### src/rtl/zz_varint_seq_pkg.sv
// Shared types and constants for the zigzag/varint field serializer.
package zz_pkg;

  typedef enum logic [1:0] {
    ZZ_UINT   = 2'd0,
    ZZ_INT32  = 2'd1,
    ZZ_SINT32 = 2'd2,
    ZZ_SINT64 = 2'd3
  } zz_mode_t;

  typedef enum logic {
    ST_IDLE = 1'b0,
    ST_EMIT = 1'b1
  } zz_state_t;

  localparam int VARINT_GRP_W     = 7;
  localparam int MAX_VARINT_BYTES = 10;
  localparam int BCNT_W           = 4;

  // Index of the last legal byte of a varint; a continuation here is an overflow.
  localparam logic [BCNT_W-1:0] BCNT_LAST = BCNT_W'(MAX_VARINT_BYTES - 1);

  function automatic logic varint_cont(input logic [63:0] sh);
    return |sh[63:VARINT_GRP_W];
  endfunction

endpackage

### src/rtl/zz_varint_seq_xform.sv
// Combinational protobuf scalar transform: zigzag for sint32/sint64,
// sign extension for int32, passthrough for uint.
module zz_xform
  import zz_pkg::*;
(
  input  logic [63:0] in_val,
  input  zz_mode_t    in_mode,
  output logic [63:0] v64
);

  logic [31:0] zz32;
  logic [63:0] zz64;

  // Zigzag maps n to (n << 1) ^ (n >> (w-1)) with an arithmetic shift.
  assign zz32 = {in_val[30:0], 1'b0} ^ {32{in_val[31]}};
  assign zz64 = {in_val[62:0], 1'b0} ^ {64{in_val[63]}};

  always_comb begin
    v64 = in_val;
    case (in_mode)
      ZZ_UINT:   v64 = in_val;
      ZZ_INT32:  v64 = {{32{in_val[31]}}, in_val[31:0]};
      ZZ_SINT32: v64 = {32'b0, zz32};
      ZZ_SINT64: v64 = zz64;
      default:   v64 = in_val;
    endcase
  end

endmodule

### src/rtl/zz_varint_seq.sv
// Field-value serializer: transforms one scalar and emits its base-128 varint
// one byte per cycle. Define ZZ_STATS_EN to add field/byte statistics counters.
module zz_varint_seq
  import zz_pkg::*;
#(
  parameter int CNT_W = 32
) (
  input  logic        clk,
  input  logic        rst,
  input  logic        in_valid,
  output logic        in_ready,
  input  logic [63:0] in_val,
  input  logic [1:0]  in_mode,
  output logic        out_valid,
  input  logic        out_ready,
  output logic [7:0]  out_byte,
  output logic        out_last,
  output logic        busy
`ifdef ZZ_STATS_EN
  ,
  input  logic             stats_clr,
  output logic [CNT_W-1:0] fld_cnt,
  output logic [CNT_W-1:0] byte_cnt
`endif
);

  if (CNT_W < 1) begin : g_bad_cnt_w
    $error("CNT_W must be at least 1");
  end

  zz_state_t         state_reg, state_next;
  logic [63:0]       sh_reg, sh_next;
  logic [BCNT_W-1:0] bcnt_reg, bcnt_next;

  logic [63:0] v64;
  logic        cont;
  logic        emit;
  logic        in_fire;
  logic        out_fire;

  zz_xform u_xform (
    .in_val  (in_val),
    .in_mode (zz_mode_t'(in_mode)),
    .v64     (v64)
  );

  assign cont = varint_cont(sh_reg);
  assign emit = (state_reg == ST_EMIT);

  // Outputs are forced to their idle values while rst is high so the reset
  // cycle itself presents no byte and accepts no field.
  assign out_valid = emit & ~rst;
  assign busy      = emit & ~rst;
  assign out_byte  = rst ? 8'h00 : {cont, sh_reg[VARINT_GRP_W-1:0]};
  assign out_last  = rst | ~cont;
  assign in_ready  = ~rst & (emit ? (out_ready & ~cont) : 1'b1);

  assign in_fire  = in_valid & in_ready;
  assign out_fire = out_valid & out_ready;

  always_ff @(posedge clk) begin
    if (rst) begin
      state_reg <= ST_IDLE;
      sh_reg    <= '0;
      bcnt_reg  <= '0;
    end else begin
      state_reg <= state_next;
      sh_reg    <= sh_next;
      bcnt_reg  <= bcnt_next;
    end
  end

  // A new field can only be accepted in IDLE or on the final byte, so the
  // load path has priority over both the shift and the return to IDLE.
  always_comb begin
    state_next = state_reg;
    sh_next    = sh_reg;
    bcnt_next  = bcnt_reg;
    if (in_fire) begin
      state_next = ST_EMIT;
      sh_next    = v64;
      bcnt_next  = '0;
    end else if (out_fire && out_last) begin
      state_next = ST_IDLE;
    end else if (out_fire) begin
      sh_next   = sh_reg >> VARINT_GRP_W;
      bcnt_next = bcnt_reg + BCNT_W'(1);
    end
  end

  a_varint_len : assert property (@(posedge clk) disable iff (rst)
    !(emit && (bcnt_reg == BCNT_LAST) && cont));

`ifdef ZZ_STATS_EN
  logic [CNT_W-1:0] fld_cnt_reg;
  logic [CNT_W-1:0] byte_cnt_reg;

  always_ff @(posedge clk) begin
    if (rst || stats_clr) begin
      fld_cnt_reg  <= '0;
      byte_cnt_reg <= '0;
    end else begin
      if (in_fire)  fld_cnt_reg  <= fld_cnt_reg + CNT_W'(1);
      if (out_fire) byte_cnt_reg <= byte_cnt_reg + CNT_W'(1);
    end
  end

  assign fld_cnt  = fld_cnt_reg;
  assign byte_cnt = byte_cnt_reg;
`endif

endmodule

### config.mk
export PLATFORM = ihp-sg13g2
export DESIGN_NAME = zz_varint_seq
export DESIGN_NICKNAME = d
export VERILOG_FILES = /design/src/rtl/zz_varint_seq_pkg.sv /design/src/rtl/zz_varint_seq_xform.sv /design/src/rtl/zz_varint_seq.sv
export SDC_FILE = /design/constraint.sdc
export NUM_CORES = 1
export LEC_CHECK = 0
export BUFFER_PORTS_ARGS = -buffer_cell sg13g2_buf_2
export CAP_MARGIN = 20
export CORE_ASPECT_RATIO = 0.8
export CORE_UTILIZATION = 59
export CTS_CLUSTER_SIZE = 5
export DETAILED_ROUTE_END_ITERATION = 7
export PLACE_DENSITY = 0.79
export SYNTH_ARGS = -nofsm -noshare
export SYNTH_HDL_FRONTEND = slang
export SYNTH_SLANG_ARGS = --single-unit
### constraint.sdc
create_clock -name clk -period 1.8 [get_ports clk]
set_input_delay 0.18 -clock clk [delete_from_list [all_inputs] [get_ports clk]]
set_output_delay 0.18 -clock clk [all_outputs]
set_load 0.01 [all_outputs]
==> impl_results.html, run 1 <==
<table>
<tr><th>Metric</th><th>Value</th></tr>
<tr><th colspan="2">Floorplanning</th></tr>
<tr><td>Count of standard-cell rows</td><td>29</td></tr>
<tr><td>Vertical die dimension</td><td>roughly 150 microns</td></tr>
<tr><td>Full die area</td><td>roughly 26000 sq um</td></tr>
<tr><td>Initial core utilization</td><td>0.612</td></tr>
<tr><td>Placeable Area</td><td>between 15000 and 20000 sq um</td></tr>
<tr><td>Inserted tap cell count</td><td>0</td></tr>
<tr><td>Width of the die</td><td>between 150 and 200 microns</td></tr>
<tr><td>Number of top-level pins</td><td>82</td></tr>
<tr><th colspan="2">Cells and area</th></tr>
<tr><td>Share of cells above drive strength 1</td><td>0.166</td></tr>
<tr><td>Final core area utilization</td><td>0.754</td></tr>
<tr><td>Antenna diode instance count</td><td>0</td></tr>
<tr><td>Synthesis-to-layout area growth</td><td>23.2%</td></tr>
<tr><td>Number of flip-flops under the largest register name</td><td>64</td></tr>
<tr><td># fillers</td><td>725</td></tr>
<tr><td>Final layout net count</td><td>just over 900</td></tr>
<tr><th colspan="2">STA</th></tr>
<tr><td>Final-report max-slew violation count</td><td>0</td></tr>
<tr><td>Number of hold violations in the final report</td><td>0</td></tr>
<tr><td>Max-fanout violation count</td><td>1</td></tr>
<tr><td>Maximum frequency from static timing analysis</td><td>0.564 GHz</td></tr>
<tr><td>Final setup violation count</td><td>0</td></tr>
<tr><td>Slew headroom</td><td>0.879</td></tr>
<tr><td>Fin Hold WS</td><td>between 100 and 150 ps</td></tr>
<tr><td>Transition time at the pin with the least slew margin</td><td>between 300 and 400 ps</td></tr>
<tr><td>Clock skew</td><td>around 7.0 ps</td></tr>
<tr><td>Min Tclk post-route</td><td>1770 ps</td></tr>
<tr><td>RSZ-0062 raised after global routing</td><td>true</td></tr>
<tr><td>Worst setup margin</td><td>27.2 ps</td></tr>
<tr><td>Final critical-path share of the clock period</td><td>0.985</td></tr>
<tr><th colspan="2">Job</th></tr>
<tr><td>Max cap viols</td><td>0</td></tr>
<tr><th colspan="2">Power</th></tr>
<tr><td>Final total power</td><td>around 4.7 mW</td></tr>
<tr><td>Worst ir drop on vdd</td><td>between 6 and 7 mV</td></tr>
<tr><td>Power per unit of standard cell area</td><td>~400 nW/um^2</td></tr>
<tr><td>Leak Pwr</td><td>between 300 and 400 nW</td></tr>
<tr><th colspan="2">Run status</th></tr>
<tr><td>Violations in the final reports</td><td>fanout limit</td></tr>
<tr><td>Run status</td><td>complete, but fails checks</td></tr>
<tr><th colspan="2">Logic synthesis</th></tr>
<tr><td>Top post-synthesis cells by area</td><td>sg13g2_dfrbpq_1, sg13g2_a221oi_1, sg13g2_o21ai_1, sg13g2_a21oi_1, sg13g2_buf_1</td></tr>
<tr><td>Yosys Warn Count</td><td>1</td></tr>
<tr><td>Predominant post-synthesis flop cell</td><td>sg13g2_dfrbpq_1</td></tr>
<tr><td>Flop and latch count out of synthesis</td><td>65</td></tr>
<tr><td>Post-synth top area share</td><td>0.335</td></tr>
<tr><td>Per-instance average area after synthesis</td><td>between 15 and 20 sq um</td></tr>
<tr><td>Post-synthesis sequential area ratio</td><td>0.335</td></tr>
<tr><td>Number of distinct library cell variants in the gate-level netlist after synthesis</td><td>30</td></tr>
<tr><td>Number of cells produced by synthesis</td><td>around 630</td></tr>
<tr><td>Yosys top cell by area</td><td>sg13g2_dfrbpq_1</td></tr>
<tr><td>Dominant cell by count in the synthesized netlist</td><td>sg13g2_a221oi_1</td></tr>
<tr><td>Synthesized area</td><td>between 9000 and 10000 sq um</td></tr>
<tr><td>Cell types with the highest counts after synthesis</td><td>sg13g2_a221oi_1, sg13g2_o21ai_1, sg13g2_buf_1</td></tr>
<tr><th colspan="2">Global route</th></tr>
<tr><td>Global routing Metal4 resource utilization</td><td>0.00591</td></tr>
<tr><td>First-pass GRT wire length</td><td>between 30000 and 40000 microns</td></tr>
<tr><td>Remaining global-route overflow</td><td>0</td></tr>
<tr><td>Number of global-route vias before repair</td><td>roughly 5700</td></tr>
<tr><td>Metal3 Resource Use GR</td><td>0.182</td></tr>
<tr><td>GRT Max-Usage Layer</td><td>Metal2</td></tr>
<tr><td>Maximum number of pins on one net before global-route repair</td><td>17</td></tr>
<tr><td>GR Util Metal2</td><td>0.299</td></tr>
<tr><td>Initial antenna violation count</td><td>0</td></tr>
<tr><td>Overall Global Routing Usage</td><td>0.118</td></tr>
<tr><th colspan="2">Placed design</th></tr>
<tr><td>RD Place Congestion</td><td>0.546</td></tr>
<tr><td>Half-perimeter wire length of the detailed placement result</td><td>about 18000 microns</td></tr>
<tr><td>Number of buffer cells added on primary ports</td><td>slightly above 80</td></tr>
<tr><td>Worst setup slack after placement</td><td>roughly 76 ps</td></tr>
<tr><th colspan="2">CTS</th></tr>
<tr><td>Maximum clock path buffer count</td><td>2</td></tr>
<tr><td>Clock network latency to the later pin of the worst-skew pair</td><td>~290 ps</td></tr>
<tr><td>Number of buffers added to fix hold violations after cts</td><td>0</td></tr>
<tr><td>Root buffer cell</td><td>sg13g2_buf_8</td></tr>
<tr><td>Num CTS Buffers</td><td>17</td></tr>
<tr><td>Count of H-tree levels built during CTS</td><td>4</td></tr>
<tr><td>Sink count of the clock tree</td><td>between 60 and 70</td></tr>
<tr><td>Clock tree from TritonCTS</td><td>done</td></tr>
<tr><td>Clock slew at the register clock pins of the worst setup and hold paths</td><td>around 30 ps</td></tr>
<tr><th colspan="2">Drt</th></tr>
<tr><td>Number of design rule violations left after detail routing</td><td>0</td></tr>
<tr><td>Antenna violation net count after detailed routing</td><td>0</td></tr>
<tr><td>Initial DRT Pass Iterations</td><td>5</td></tr>
<tr><td>Total via count in the routed design</td><td>5788</td></tr>
<tr><td>Mean number of vias per cell</td><td>~6.8</td></tr>
<tr><td>Detailed Route WL</td><td>between 20000 and 25000 microns</td></tr>
<tr><td>Metal4 wirelength from detailed routing</td><td>roughly 1500 microns</td></tr>
<tr><td>DR WL Metal3</td><td>around 9800 microns</td></tr>
<tr><td>Number of DRC markers after the initial detailed-route iteration</td><td>around 680</td></tr>
<tr><td>Metal2 wire length</td><td>11400 microns</td></tr>
<tr><td>Routed len/inst</td><td>approximately 27 microns</td></tr>
<tr><th colspan="2">Worst hold path</th></tr>
<tr><td>Worst min path class</td><td>in -&gt; reg</td></tr>
<tr><td>Hold Startpoint</td><td>in_valid</td></tr>
<tr><th colspan="2">Critical path</th></tr>
<tr><td>Start of the worst register-to-register path</td><td>sh_reg[17]</td></tr>
<tr><td>Critical path launch point type</td><td>flip-flop</td></tr>
<tr><td>Arr. time, crit path</td><td>~1600 ps</td></tr>
<tr><td>Class of the most critical setup path</td><td>reg -&gt; out</td></tr>
<tr><td>Capturing element type of the critical path</td><td>primary output</td></tr>
<tr><td>CP Launch Point</td><td>sh_reg[17]</td></tr>
<tr><td>Critical path required time</td><td>about 1600 ps</td></tr>
<tr><td>Critical path fanouts, max</td><td>3</td></tr>
</table>
==> routing by layer <==
layer,up-vias,share of wire
Metal5,-,0.0040
Metal4,16,0.067
Metal3,315,0.43
Metal2,2650,0.50
Metal1,2807,-
==> worst paths after layout <==
check	end	slack [ps]	cells past startpoint
max	in_ready	30	6
min	emit	120	3
max reg2reg	sh_reg[5]	90	9
min reg2reg	sh_reg[0]	320	2
==> cell families (layout without fill, tap and decap cells) <==
group,count (synthesis),in the layout,synth area share
AO/OA/AOI/OAI,291,291,0.344
flip-flops,65,65,0.335
buffers and inverters,92,248,0.0972
other,1,65,0.000764
multiplexers,1,1,0.00191
AND/OR/NAND/NOR,117,117,0.126
XOR/XNOR,62,62,0.0947
==> repair_timing <==
| item | CTS | global route |
|---|---|---|
| endpoints found under the hold margin | 0 | 0 |
| setup buffers | 2 | 4 |
| pin swaps | 3 | 6 |
| gates resized for setup | 0 | 13 |
| setup endpoints to repair | 1 | 42 |
==> per-stage QoR <==
step / cell area, sq um / setup TNS (ps) / instances
global route: 11700 / -45.5 / 849
finish: 11700 / 0 / 849
global placement: 10800 / 0 / 811
floorplan: 9960 / 0 / 693
detailed placement: 10800 / 0 / 811
CTS: 11600 / 0 / 845
==> layout make-up <==
class / instances / area [sq um] / share of cell area
clock buffers: 17 / 749 / 0.0640
multi-input cells: 471 / 5400 / 0.461
tie cells: 65 / 472 / 0.0403
repair buffers: 213 / 1790 / 0.153
flip-flops and latches: 65 / 3200 / 0.273
clock inverters: 15 / 81.6 / 0.00697
inverters: 3 / 16.3 / 0.00139
==> worst max-delay path, stage by stage (launching register included) <==
cell and delay [ps]:
sg13g2_dfrbpq_1 210, sg13g2_nor4_2 170, sg13g2_nand4_1 180, sg13g2_or4_2 290
sg13g2_o21ai_1 210, sg13g2_nor2b_2 160, sg13g2_buf_2 90
==> layout by cell type (no fill, tap or decap), types with 6 or more instances in the layout <==
| cell type | synthesis | routed |
|---|---|---|
| sg13g2_a21o_1 | 7 | 7 |
| sg13g2_a21oi_1 | 64 | 64 |
| sg13g2_a221oi_1 | 109 | 109 |
| sg13g2_a22oi_1 | 7 | 7 |
| sg13g2_buf_1 | 66 | 110 |
| sg13g2_buf_16 | 4 | 16 |
| sg13g2_buf_2 | 12 | 95 |
| sg13g2_buf_4 | 3 | 6 |
| sg13g2_dfrbpq_1 | 65 | 59 |
| sg13g2_dfrbpq_2 | 0 | 6 |
| sg13g2_inv_1 | 3 | 18 |
| sg13g2_nand2_1 | 34 | 34 |
| sg13g2_nand2b_1 | 32 | 32 |
| sg13g2_nor2b_1 | 17 | 16 |
| sg13g2_nor4_2 | 12 | 13 |
| sg13g2_o21ai_1 | 104 | 104 |
| sg13g2_tiehi | 1 | 65 |
| sg13g2_xnor2_1 | 32 | 32 |
| sg13g2_xor2_1 | 30 | 30 |
==> where the power goes <==
| part | total (mW) | internal (mW) | switching (mW) |
|---|---|---|---|
| Sequential | 2.13 | 2.08 | 0.0549 |
| Clock | 1.91 | 1.35 | 0.559 |
| Combinational | 0.640 | 0.279 | 0.361 |
No activity file was read; power rests on OpenSTA's default activity.
==> run 2: changes to the inputs <==
Settings changed: PLACE_DENSITY 0.79 to 0.82.
Clock period 1.8 ns to 1.9 ns, I/O delays scaled along.
==> run 2 against run 1 <==
Net effect: highest routed layer unchanged; the flow still finishes with violations (fanout limit); critical path type unchanged; global-route usage barely moved; clock skew rose by 0.53 ps; hold slack got worse by 6.1 ps; final area fell by 0.17%.
==> impl_results.html, run 2 (synthesized netlist as in run 1, its figures left out) <==
<table>
<tr><th>Metric</th><th>Value</th></tr>
<tr><th colspan="2">Global route</th></tr>
<tr><td>Initial antenna violation count</td><td>0</td></tr>
<tr><td>Overall Global Routing Usage</td><td>0.118</td></tr>
<tr><td>First-pass GRT wire length</td><td>roughly 36000 microns</td></tr>
<tr><td>Remaining global-route overflow</td><td>0</td></tr>
<tr><td>Maximum number of pins on one net before global-route repair</td><td>17</td></tr>
<tr><td>Number of global-route vias before repair</td><td>~5600</td></tr>
<tr><th colspan="2">Placed design</th></tr>
<tr><td>Placed Instance Area</td><td>about 11000 sq um</td></tr>
<tr><td>RD Place Congestion</td><td>0.521</td></tr>
<tr><td>Post-placement cell count</td><td>817</td></tr>
<tr><td>Number of buffer cells added on primary ports</td><td>81</td></tr>
<tr><td>Half-perimeter wire length of the detailed placement result</td><td>between 15000 and 20000 microns</td></tr>
<tr><td>Worst setup slack after placement</td><td>roughly 110 ps</td></tr>
<tr><th colspan="2">CTS</th></tr>
<tr><td>Maximum clock path buffer count</td><td>2</td></tr>
<tr><td>Clock network latency to the later pin of the worst-skew pair</td><td>around 300 ps</td></tr>
<tr><td>Root buffer cell</td><td>sg13g2_buf_8</td></tr>
<tr><td>Clock slew at the register clock pins of the worst setup and hold paths</td><td>30 ps</td></tr>
<tr><td>Sink count of the clock tree</td><td>65</td></tr>
<tr><td>Clock tree from TritonCTS</td><td>done</td></tr>
<tr><td>Num CTS Buffers</td><td>17</td></tr>
<tr><td>Count of H-tree levels built during CTS</td><td>4</td></tr>
<tr><th colspan="2">Critical path</th></tr>
<tr><td>Arr. time, crit path</td><td>about 1700 ps</td></tr>
<tr><td>Critical path launch point type</td><td>flip-flop</td></tr>
<tr><td>Critical path fanouts, max</td><td>3</td></tr>
<tr><td>Master of the slowest instance on the critical path</td><td>sg13g2_or4_2</td></tr>
<tr><td>Cell repeated most along the worst path</td><td>sg13g2_buf_2</td></tr>
<tr><td>Class of the most critical setup path</td><td>reg -&gt; out</td></tr>
<tr><td>Delay contributed by the slowest stage of the critical path</td><td>about 250 ps</td></tr>
<tr><td>Critical path required time</td><td>between 1500 and 2000 ps</td></tr>
<tr><td>Capturing element type of the critical path</td><td>primary output</td></tr>
<tr><td>Worst path cell trace</td><td>nor4_2, nand4_1, buf_2, or4_2, o21ai_1, nor2b_2, buf_2</td></tr>
<tr><td>Sum of buffers and inverters on the critical path</td><td>2</td></tr>
<tr><td>Largest delay contributor family on the critical path</td><td>simple AND/OR/NAND/NOR gates</td></tr>
<tr><th colspan="2">Power</th></tr>
<tr><td>Worst ir drop on vdd</td><td>8.04 mV</td></tr>
<tr><td>Leak Pwr</td><td>roughly 330 nW</td></tr>
<tr><td>Power per unit of standard cell area</td><td>roughly 380 nW/um^2</td></tr>
<tr><th colspan="2">Cells and area</th></tr>
<tr><td>Number of flip-flops under the largest register name</td><td>64</td></tr>
<tr><td>Most used cells in the layout excluding fill and tap cells</td><td>sg13g2_buf_1, sg13g2_a221oi_1, sg13g2_o21ai_1</td></tr>
<tr><td>Post-route cell area</td><td>between 10000 and 15000 sq um</td></tr>
<tr><td>Final core area utilization</td><td>0.753</td></tr>
<tr><td>Synthesis-to-layout area growth</td><td>23.0%</td></tr>
<tr><td>Final layout net count</td><td>~910</td></tr>
<tr><td>Share of cells above drive strength 1</td><td>0.154</td></tr>
<tr><td>Antenna diode instance count</td><td>0</td></tr>
<tr><td>Non-filler cells in the finished layout</td><td>857</td></tr>
<tr><td>Commonest non-fill, non-tap cell in the layout</td><td>sg13g2_buf_1</td></tr>
<tr><th colspan="2">Floorplanning</th></tr>
<tr><td>Full die area</td><td>between 20000 and 30000 sq um</td></tr>
<tr><td>Count of standard-cell rows</td><td>29</td></tr>
<tr><td>Width of the die</td><td>around 180 microns</td></tr>
<tr><td>Number of top-level pins</td><td>~80</td></tr>
<tr><td>Initial core utilization</td><td>0.612</td></tr>
<tr><td>Vertical die dimension</td><td>roughly 150 microns</td></tr>
<tr><td>Inserted tap cell count</td><td>0</td></tr>
<tr><td>Placeable Area</td><td>15500 sq um</td></tr>
<tr><th colspan="2">STA</th></tr>
<tr><td>Clock skew</td><td>7.49 ps</td></tr>
<tr><td>Min Tclk post-route</td><td>between 1500 and 2000 ps</td></tr>
<tr><td>Maximum frequency from static timing analysis</td><td>approximately 0.53 GHz</td></tr>
<tr><td>Max-fanout violation count</td><td>1</td></tr>
<tr><td>Transition time at the pin with the least slew margin</td><td>280 ps</td></tr>
<tr><td>Worst setup margin</td><td>3.75 ps</td></tr>
<tr><td>Slew headroom</td><td>0.888</td></tr>
<tr><td>Final setup violation count</td><td>0</td></tr>
<tr><td>RSZ-0062 raised after global routing</td><td>true</td></tr>
<tr><td>Number of hold violations in the final report</td><td>0</td></tr>
<tr><td>Final critical-path share of the clock period</td><td>0.998</td></tr>
<tr><td>Total negative slack for setup checks</td><td>0 ps</td></tr>
<tr><td>Final-report max-slew violation count</td><td>0</td></tr>
<tr><th colspan="2">Drt</th></tr>
<tr><td>Mean number of vias per cell</td><td>6.76</td></tr>
<tr><td>Antenna violation net count after detailed routing</td><td>0</td></tr>
<tr><td>Detailed Route WL</td><td>about 23000 microns</td></tr>
<tr><td>Initial DRT Pass Iterations</td><td>5</td></tr>
<tr><td>Routed len/inst</td><td>around 27 microns</td></tr>
<tr><td>Number of design rule violations left after detail routing</td><td>0</td></tr>
<tr><td>Number of DRC markers after the initial detailed-route iteration</td><td>approximately 570</td></tr>
<tr><td>Total via count in the routed design</td><td>a little under 6000</td></tr>
<tr><th colspan="2">Run status</th></tr>
<tr><td>Run status</td><td>complete, but fails checks</td></tr>
<tr><td>Violations in the final reports</td><td>fanout limit</td></tr>
<tr><th colspan="2">Job</th></tr>
<tr><td>Max cap viols</td><td>0</td></tr>
<tr><th colspan="2">Worst hold path</th></tr>
<tr><td>Worst min path class</td><td>in -&gt; reg</td></tr>
</table>
-- run 2: per-layer routing --
layer | routed length, microns | part of all wire | track usage
Metal3 | 9930 | 0.43 | 0.179
Metal2 | 11700 | 0.50 | 0.301
Metal5 | 27 | 0.0012 | 0.000271
Metal4 | 1610 | 0.069 | 0.00782
-- run 2: path summary, 6_finish.rpt --
check,from,endpoint,slack [ps],cells past startpoint
setup / recovery,sh_reg[9],in_ready,4,7
hold / removal,in_valid,emit,120,3
setup reg to reg,sh_reg[9],sh_reg[1],120,9
hold reg to reg,sh_reg[0],sh_reg[0],330,2
-- run 2: report_power, final --
part           internal [mW]  total (mW)  switching (mW)
sequential              1.97        2.02          0.0537
combinational          0.262       0.610           0.348
clock                   1.28        1.82           0.537
-- run 2: what timing repair did --
action | CTS | global route
setup endpoints to repair | 1 | 41
gates cloned | 0 | 0
pin swaps | 2 | 6
setup buffers | 4 | 4
gates resized for setup | 0 | 10
hold buffers | 0 | 0
-- run 2: per-stage QoR --
stage                     hold slack, ps  power, mW
after floorplan                      290       2.42
after detailed placement             322       2.61
after global placement               319       2.58
final                                117       4.45
after global routing                 120       4.59
after CTS                           96.3       4.43
-- run 2: layout make-up --
type / count / area (sq um)
clock buffer: 17 / 749
clock inverter: 15 / 81.6
fill: 660 / 3830
inverter: 3 / 16.3
multi-input combinational: 471 / 5400
sequential: 65 / 3190
tie: 65 / 472
timing repair buffer: 221 / 1780
-- run 2: tightest hold or removal path, cell delays in order --
cell and delay, ps:
sg13g2_buf_2 60, sg13g2_inv_1 60, sg13g2_a21oi_1 60
